===== src/rtl/hazard_controller.sv =====
// -----------------------------------------------------------------------------
// hazard_controller
//
// Central hazard and forwarding controller for the 5-stage pipeline. Branches
// resolve in ID, so besides the EX-stage forwarding selects it also drives the
// ID comparator forwarding selects and sequences multi-cycle stalls when a
// branch depends on a load that is still in EX.
//
// Ports
//   CLK, RST                        clock (rising edge), async active-low reset
//   OpCode, Ctrl_Branch,
//   Branch_Taken                    IF/ID instruction decode and ID comparator
//   IfId_Rs/Rt, IdEx_Rs/Rt/Rd,
//   ExMem_Rd, MemWb_Rd              register numbers from pipeline registers
//   *_MemRead, *_Reg_Wr_Control     load / register-write flags per stage
//   FwdRs, FwdRt                    EX operand select (00 RF, 10 ExMem, 01 MemWb)
//   Fwd_IfId_Rs, Fwd_IfId_Rt        ID comparator operand select, same encoding
//   Stall, Flush, FwdPc             pipeline control (Mealy)
//   Busy                            multi-cycle stall in progress
//   Stall_Cnt, Flush_Cnt            saturating event counters
// -----------------------------------------------------------------------------
module hazard_controller #(
    parameter int unsigned CNT_W   = 16,
    parameter logic [5:0]  OP_JUMP = 6'h02,
    parameter logic [5:0]  OP_BEQ  = 6'h04,
    parameter logic [5:0]  OP_SW   = 6'h2B
) (
    input  logic             CLK,
    input  logic             RST,
    input  logic [5:0]       OpCode,
    input  logic             Ctrl_Branch,
    input  logic             Branch_Taken,
    input  logic [4:0]       IfId_Rs,
    input  logic [4:0]       IfId_Rt,
    input  logic [4:0]       IdEx_Rs,
    input  logic [4:0]       IdEx_Rt,
    input  logic [4:0]       IdEx_Rd,
    input  logic             IdEx_MemRead,
    input  logic             IdEx_Reg_Wr_Control,
    input  logic [4:0]       ExMem_Rd,
    input  logic             ExMem_MemRead,
    input  logic             ExMem_Reg_Wr_Control,
    input  logic [4:0]       MemWb_Rd,
    input  logic             MemWb_Reg_Wr_Control,
    output logic [1:0]       FwdRs,
    output logic [1:0]       FwdRt,
    output logic [1:0]       Fwd_IfId_Rs,
    output logic [1:0]       Fwd_IfId_Rt,
    output logic             Stall,
    output logic             Flush,
    output logic             FwdPc,
    output logic             Busy,
    output logic [CNT_W-1:0] Stall_Cnt,
    output logic [CNT_W-1:0] Flush_Cnt
);

    typedef enum logic {
        S_RUN   = 1'b0,
        S_STALL = 1'b1
    } state_t;

    state_t           r_state;
    state_t           w_next_state;
    logic [1:0]       r_cnt;
    logic [1:0]       w_cnt_next;
    logic [CNT_W-1:0] r_stall_cnt;
    logic [CNT_W-1:0] r_flush_cnt;

    logic w_uses_rt;
    logic w_match_ex;
    logic w_match_mem;
    logic w_h2;
    logic w_h1;
    logic w_redirect;
    logic w_stall;
    logic w_flush;
    logic w_fwdpc;

    // ExMem has priority over MemWb because it holds the younger result.
    function automatic logic [1:0] fwd_sel(
        input logic [4:0] src,
        input logic       exm_wr,
        input logic [4:0] exm_rd,
        input logic       mwb_wr,
        input logic [4:0] mwb_rd
    );
        if (exm_wr && (exm_rd != 5'd0) && (exm_rd == src))
            return 2'b10;
        else if (mwb_wr && (mwb_rd != 5'd0) && (mwb_rd == src))
            return 2'b01;
        else
            return 2'b00;
    endfunction

    // True when destination x is a source of the instruction in ID; Rt only
    // counts for R-type, BEQ and SW.
    function automatic logic reg_match(
        input logic [4:0] x,
        input logic [4:0] rs,
        input logic [4:0] rt,
        input logic       uses_rt
    );
        return (x != 5'd0) && ((x == rs) || (uses_rt && (x == rt)));
    endfunction

    function automatic logic [CNT_W-1:0] sat_inc(input logic [CNT_W-1:0] v);
        return (&v) ? v : v + 1'b1;
    endfunction

    assign w_uses_rt   = (OpCode == 6'h00) || (OpCode == OP_BEQ) || (OpCode == OP_SW);
    assign w_match_ex  = reg_match(IdEx_Rd,  IfId_Rs, IfId_Rt, w_uses_rt);
    assign w_match_mem = reg_match(ExMem_Rd, IfId_Rs, IfId_Rt, w_uses_rt);

    // A branch needing a load result still in EX waits two cycles; every other
    // hazard is a single bubble and is re-checked after the pipeline advances.
    assign w_h2 = Ctrl_Branch && IdEx_MemRead && w_match_ex;
    assign w_h1 = (IdEx_MemRead && w_match_ex) ||
                  (Ctrl_Branch && ((IdEx_Reg_Wr_Control && w_match_ex) ||
                                   (ExMem_MemRead && w_match_mem)));
    assign w_redirect = (Ctrl_Branch && Branch_Taken) || (OpCode == OP_JUMP);

    always_ff @(posedge CLK or negedge RST) begin
        if (!RST) begin
            r_state <= S_RUN;
            r_cnt   <= 2'd0;
        end else begin
            r_state <= w_next_state;
            r_cnt   <= w_cnt_next;
        end
    end

    always_comb begin
        w_next_state = r_state;
        w_cnt_next   = r_cnt;
        w_stall      = 1'b0;
        w_flush      = 1'b0;
        w_fwdpc      = 1'b0;
        case (r_state)
            S_RUN: begin
                if (w_h2) begin
                    w_stall      = 1'b1;
                    w_cnt_next   = 2'd1;
                    w_next_state = S_STALL;
                end else if (w_h1) begin
                    w_stall = 1'b1;
                end else if (w_redirect) begin
                    w_flush = 1'b1;
                    w_fwdpc = 1'b1;
                end
            end
            S_STALL: begin
                w_stall    = 1'b1;
                w_cnt_next = r_cnt - 2'd1;
                if (r_cnt <= 2'd1)
                    w_next_state = S_RUN;
            end
            default: w_next_state = S_RUN;
        endcase
    end

    always_ff @(posedge CLK or negedge RST) begin
        if (!RST) begin
            r_stall_cnt <= '0;
            r_flush_cnt <= '0;
        end else begin
            if (w_stall)
                r_stall_cnt <= sat_inc(r_stall_cnt);
            if (w_flush)
                r_flush_cnt <= sat_inc(r_flush_cnt);
        end
    end

    // All control outputs are held quiet for as long as reset is low.
    assign Stall       = RST && w_stall;
    assign Flush       = RST && w_flush;
    assign FwdPc       = RST && w_fwdpc;
    assign Busy        = RST && (r_state == S_STALL);
    assign FwdRs       = RST ? fwd_sel(IdEx_Rs, ExMem_Reg_Wr_Control, ExMem_Rd,
                                       MemWb_Reg_Wr_Control, MemWb_Rd) : 2'b00;
    assign FwdRt       = RST ? fwd_sel(IdEx_Rt, ExMem_Reg_Wr_Control, ExMem_Rd,
                                       MemWb_Reg_Wr_Control, MemWb_Rd) : 2'b00;
    assign Fwd_IfId_Rs = RST ? fwd_sel(IfId_Rs, ExMem_Reg_Wr_Control, ExMem_Rd,
                                       MemWb_Reg_Wr_Control, MemWb_Rd) : 2'b00;
    assign Fwd_IfId_Rt = RST ? fwd_sel(IfId_Rt, ExMem_Reg_Wr_Control, ExMem_Rd,
                                       MemWb_Reg_Wr_Control, MemWb_Rd) : 2'b00;
    assign Stall_Cnt   = r_stall_cnt;
    assign Flush_Cnt   = r_flush_cnt;

endmodule


===== config.mk =====
export PLATFORM = asap7
export DESIGN_NAME = hazard_controller
export DESIGN_NICKNAME = d
export VERILOG_FILES = /design/src/rtl/hazard_controller.sv
export SDC_FILE = /design/constraint.sdc
export NUM_CORES = 1
export LEC_CHECK = 0
export BUFFER_PORTS_ARGS = -buffer_cell BUFx4_ASAP7_75t_R
export CAP_MARGIN = 20
export CORE_ASPECT_RATIO = 0.5
export CORE_UTILIZATION = 54
export CORNER = BC
export DETAILED_ROUTE_END_ITERATION = 16
export PLACE_DENSITY = 0.83
export SLEW_MARGIN = 20
export SYNTH_ARGS = -nofsm -noshare
export SYNTH_HDL_FRONTEND = slang
export SYNTH_SLANG_ARGS = --single-unit
export TNS_END_PERCENT = 100

===== constraint.sdc =====
# times in ps, capacitances in fF
create_clock -name CLK -period 340 [get_ports CLK]
set_input_delay 34 -clock CLK [delete_from_list [all_inputs] [get_ports CLK]]
set_output_delay 34 -clock CLK [all_outputs]
set_load 1 [all_outputs]

==> summary.txt <==
status -> completed
crit-path max cell delay -> 51 ps
combinational group share of total power -> 40.1%
reg2reg setup slack -> 21 ps
via total after detailed routing -> 3198
most numerous cell on the critical path -> OR4x1_ASAP7_75t_R
register area share after synthesis -> 31.7%
sequence of cells on the critical path -> OR5x1 -> OR4x1 -> OR3x1 -> OR4x1 -> OR4x1 -> OA211x2 -> XNOR2x2
maximum fanout encountered on the critical timing path -> 13
effective utilization at floorplan -> 56.8%
TritonCTS clock tree -> done
register share of total power -> 35.9%
global placer's final weighted congestion -> 0.562
number of rows created at floorplan -> 22
Core Area -> 73.8 µm²
M4 Use GR -> 4.30%
final period demand of the worst path -> 319 ps
Worst path slowest cell -> DFFASRHQNx1_ASAP7_75t_R
Die X-Extent -> 14.5 µm
Avg Cell Area, Syn -> 0.139 µm²
fin nets -> 485
top-level I/O count -> 94
via count normalized by instance count -> 6.68
setup_tns -> 0 ps
Tightest Pin Transition -> 88.0 ps
aggregate routed wire length -> 892 µm
switching power summed over all nets -> 0.000149 W
Clk pin slew, worst setup/hold paths -> 16 ps
clock latency on the worst-skew pair -> 41 ps
portion of the clock cycle consumed by the worst path in the final layout -> 93.8%
M4 WL post-DR -> 93 µm
Reg area -> 13.3 µm²
overall power -> 0.000495 W
total grt overflow -> 0
Setup Fix Bufs, Post-CTS -> 0
Antenna Diode Count -> 0
endpoint of the most critical register-to-register path -> Stall_Cnt[12]
final number of hold-violating endpoints -> 0
Post-Synthesis Cell Area -> 41.9 µm²
Yosys Warn Count -> 1
gate count after technology mapping -> 301
clock buffers created by TritonCTS -> 5
wire length of the first global-routing pass -> 1.45 mm
Worst slew margin -> 72.5%
M3 routing resource usage after global routing -> 19.5%
routed length per instance -> 1.86 µm
timing-limited maximum frequency -> 3140 MHz
WP data required -> 368 ps
path class of the lowest-slack min-delay path -> in -> async
drt first pass iters -> 3
CTS HTree Levels -> 2
number of max-cap violations -> 0
Port-buffer cells -> 93
number of distinct standard cells referenced by the synthesized netlist -> 26
number of buffers on the longest clock path -> 2
total global-route track usage -> 9.53%
Hold Slack -> 2.29 ps
wire length on M3 -> 441 µm
ratio of cells with drive above 1 in the final layout -> 47.1%
number of sinks driven by the clock tree -> 35
count of final max-slew check failures -> 0
largest net degree at the start of global routing -> 43
layout overhead on the synthesized area -> 31.6%
M2 routed wirelength after detailed routing -> 311 µm
worst reg2reg path depth -> 7
final clock skew -> 2.81 ps
switching power share of the total -> 30.1%
post-detailed-placement half-perimeter wirelength -> 731 µm
Critical Path End Type -> flop
hold bufs inserted after CTS -> 0
Reg-to-Reg Start -> Stall_Cnt[4]
count of nets left with antenna violations after detail routing -> 0
drc violations -> 0
die area -> 119 µm²
unrepaired setup endpoints after global routing -> no
worst ir drop on vdd -> 2710 µV
Arr. time, crit path -> 347 ps
Root Driver -> BUFx4_ASAP7_75t_R
kind of critical path -> reg -> reg
kind of start point of the critical path -> flop
total setup violations reported at the end of the flow -> 0
Internal Dissipation -> 0.000346 W
power share of the clock group -> 24.0%
Global Route M2 Usage -> 19.5%
height of the die -> 8.23 µm
first-iteration detailed-routing DRC count -> 51
Most Used Layer, Global Route -> M2
Filler Cells Inserted -> 359
Seq cells post-synth -> 35
multi-input logic area -> 25.8 µm²
Pleak -> 41.3 nW
number of gates given a new drive strength after cts -> 0
power density normalized to cell area -> 8980 mW/mm²
via count of the first global-routing pass -> 3161
-- critical path, delay by kind of cell (launching register included) --
family / cells / cell delay, ps
DFF: 1 / 51
xor gates and xnor gates: 1 / 21
AOI/OAI and AO/OA: 1 / 40
and+or+nand+nor: 5 / 193
-- sequential cells by signal, summed over array words and instances (netlist names) --
register	flops
r_cnt	2
Stall_Cnt	16
Flush_Cnt	16
r_state	1
-- logic make-up (layout without fill, tap and decap cells) --
family	count (synthesis)	in the layout	share of synthesized area, %
AND/OR/NAND/NOR	96	96	22.6
other	1	35	0.104
XOR/XNOR	78	78	30.2
buffers and inverters	59	159	6.62
flip-flops	35	35	31.7
AO/OA/AOI/OAI	32	32	8.81
-- routing by layer --
metal	up-vias	share of wire, %
M4	55	10
M3	216	49
M1	1238	-
M7	-	0
M2	1689	35
M5	0	5.2
M6	0	0
-- power by group through the flow --
stage | clock network, W | registers [W] | logic (W)
after detailed placement | 0 | 0.000181 | 0.000199
after CTS | 0.000119 | 0.000178 | 0.000199
after global placement | 0 | 0.000180 | 0.000196
after floorplan | 0 | 0.000178 | 0.000132
final | 0.000119 | 0.000178 | 0.000198
after global routing | 0.000124 | 0.000179 | 0.000206
-- synthesized netlist by cell type --
cell                     count  area [µm²]
NAND2x1_ASAP7_75t_R          4       0.350
OAI21x1_ASAP7_75t_R          4       0.467
BUFx2_ASAP7_75t_R            5       0.365
AND5x1_ASAP7_75t_R           7       0.816
OA211x2_ASAP7_75t_R         16        1.87
NOR2x1_ASAP7_75t_R          12        1.05
AO21x1_ASAP7_75t_R           5       0.437
BUFx3_ASAP7_75t_R            1      0.0875
AND3x1_ASAP7_75t_R           9       0.787
DFFASRHQNx1_ASAP7_75t_R     35        13.3
OAI22x1_ASAP7_75t_R          1       0.146
OR3x1_ASAP7_75t_R           15        1.31
OR2x2_ASAP7_75t_R            5       0.437
OA31x2_ASAP7_75t_R           1       0.219
XNOR2x1_ASAP7_75t_R         10        1.75
OA21x2_ASAP7_75t_R           2       0.204
XNOR2x2_ASAP7_75t_R         44        7.06
AND2x2_ASAP7_75t_R           7       0.612
XOR2x2_ASAP7_75t_R          24        3.85
AOI21x1_ASAP7_75t_R          3       0.350
INVx1_ASAP7_75t_R           53        2.32
NAND3x1_ASAP7_75t_R          3       0.481
OR4x1_ASAP7_75t_R           17        1.74
AND4x1_ASAP7_75t_R           8       0.816
TIEHIx1_ASAP7_75t_R          1      0.0437
OR5x1_ASAP7_75t_R            9        1.05
-- area by class of cell --
cell class / instances / share of cell area [%]
clock buffers: 7 / 1.67
inverters: 53 / 4.21
multi-input cells: 206 / 46.8
flip-flops and latches: 35 / 24.1
well taps: 44 / 2.33
tie cells: 35 / 2.78
repair buffers: 99 / 18.2
-- through the flow --
stage          util (%)  std cells  worst slack (ps)  instance area, µm²
2_1_floorplan         -        335              46.2                43.4
3_5_place_dp       73.5        472              22.9                54.2
4_1_cts            74.7        479              21.9                55.1
3_3_place_gp       73.5        472              27.8                54.2
5_1_grt            74.7        479              12.4                55.1
6_report           74.7        479              21.1                55.1
-- cell usage in the layout (no fill, tap or decap) --
cell type,synthesis,routed
BUFx3_ASAP7_75t_R,1,6
OR3x1_ASAP7_75t_R,15,15
XOR2x2_ASAP7_75t_R,24,24
BUFx12_ASAP7_75t_R,0,1
AO21x1_ASAP7_75t_R,5,5
AND5x1_ASAP7_75t_R,7,7
TIEHIx1_ASAP7_75t_R,1,35
BUFx4_ASAP7_75t_R,0,98
OAI21x1_ASAP7_75t_R,4,4
OR4x1_ASAP7_75t_R,17,17
AND4x1_ASAP7_75t_R,8,8
OA31x2_ASAP7_75t_R,1,1
OA21x2_ASAP7_75t_R,2,2
OR2x2_ASAP7_75t_R,5,5
AND3x1_ASAP7_75t_R,9,9
OR5x1_ASAP7_75t_R,9,9
NOR2x1_ASAP7_75t_R,12,12
XNOR2x1_ASAP7_75t_R,10,10
OAI22x1_ASAP7_75t_R,1,1
DFFASRHQNx1_ASAP7_75t_R,35,35
XNOR2x2_ASAP7_75t_R,44,44
INVx1_ASAP7_75t_R,53,53
AND2x2_ASAP7_75t_R,7,7
OA211x2_ASAP7_75t_R,16,16
AOI21x1_ASAP7_75t_R,3,3
NAND2x1_ASAP7_75t_R,4,4
BUFx8_ASAP7_75t_R,0,1
NAND3x1_ASAP7_75t_R,3,3
-- worst max path at each step --
stage / slack, ps / startpoint / to / cells after the start
after floorplan: 46 / Stall_Cnt[3] / Stall_Cnt[10] / 8
after global placement: 28 / Stall_Cnt[4] / Stall_Cnt[1] / 7
after detailed placement: 23 / Stall_Cnt[4] / Stall_Cnt[1] / 7
after CTS: 22 / Stall_Cnt[4] / Stall_Cnt[1] / 7
after global routing: 12 / Stall_Cnt[4] / Stall_Cnt[1] / 7
final: 21 / Stall_Cnt[4] / Stall_Cnt[12] / 7
(Power assumes the default switching activity.)
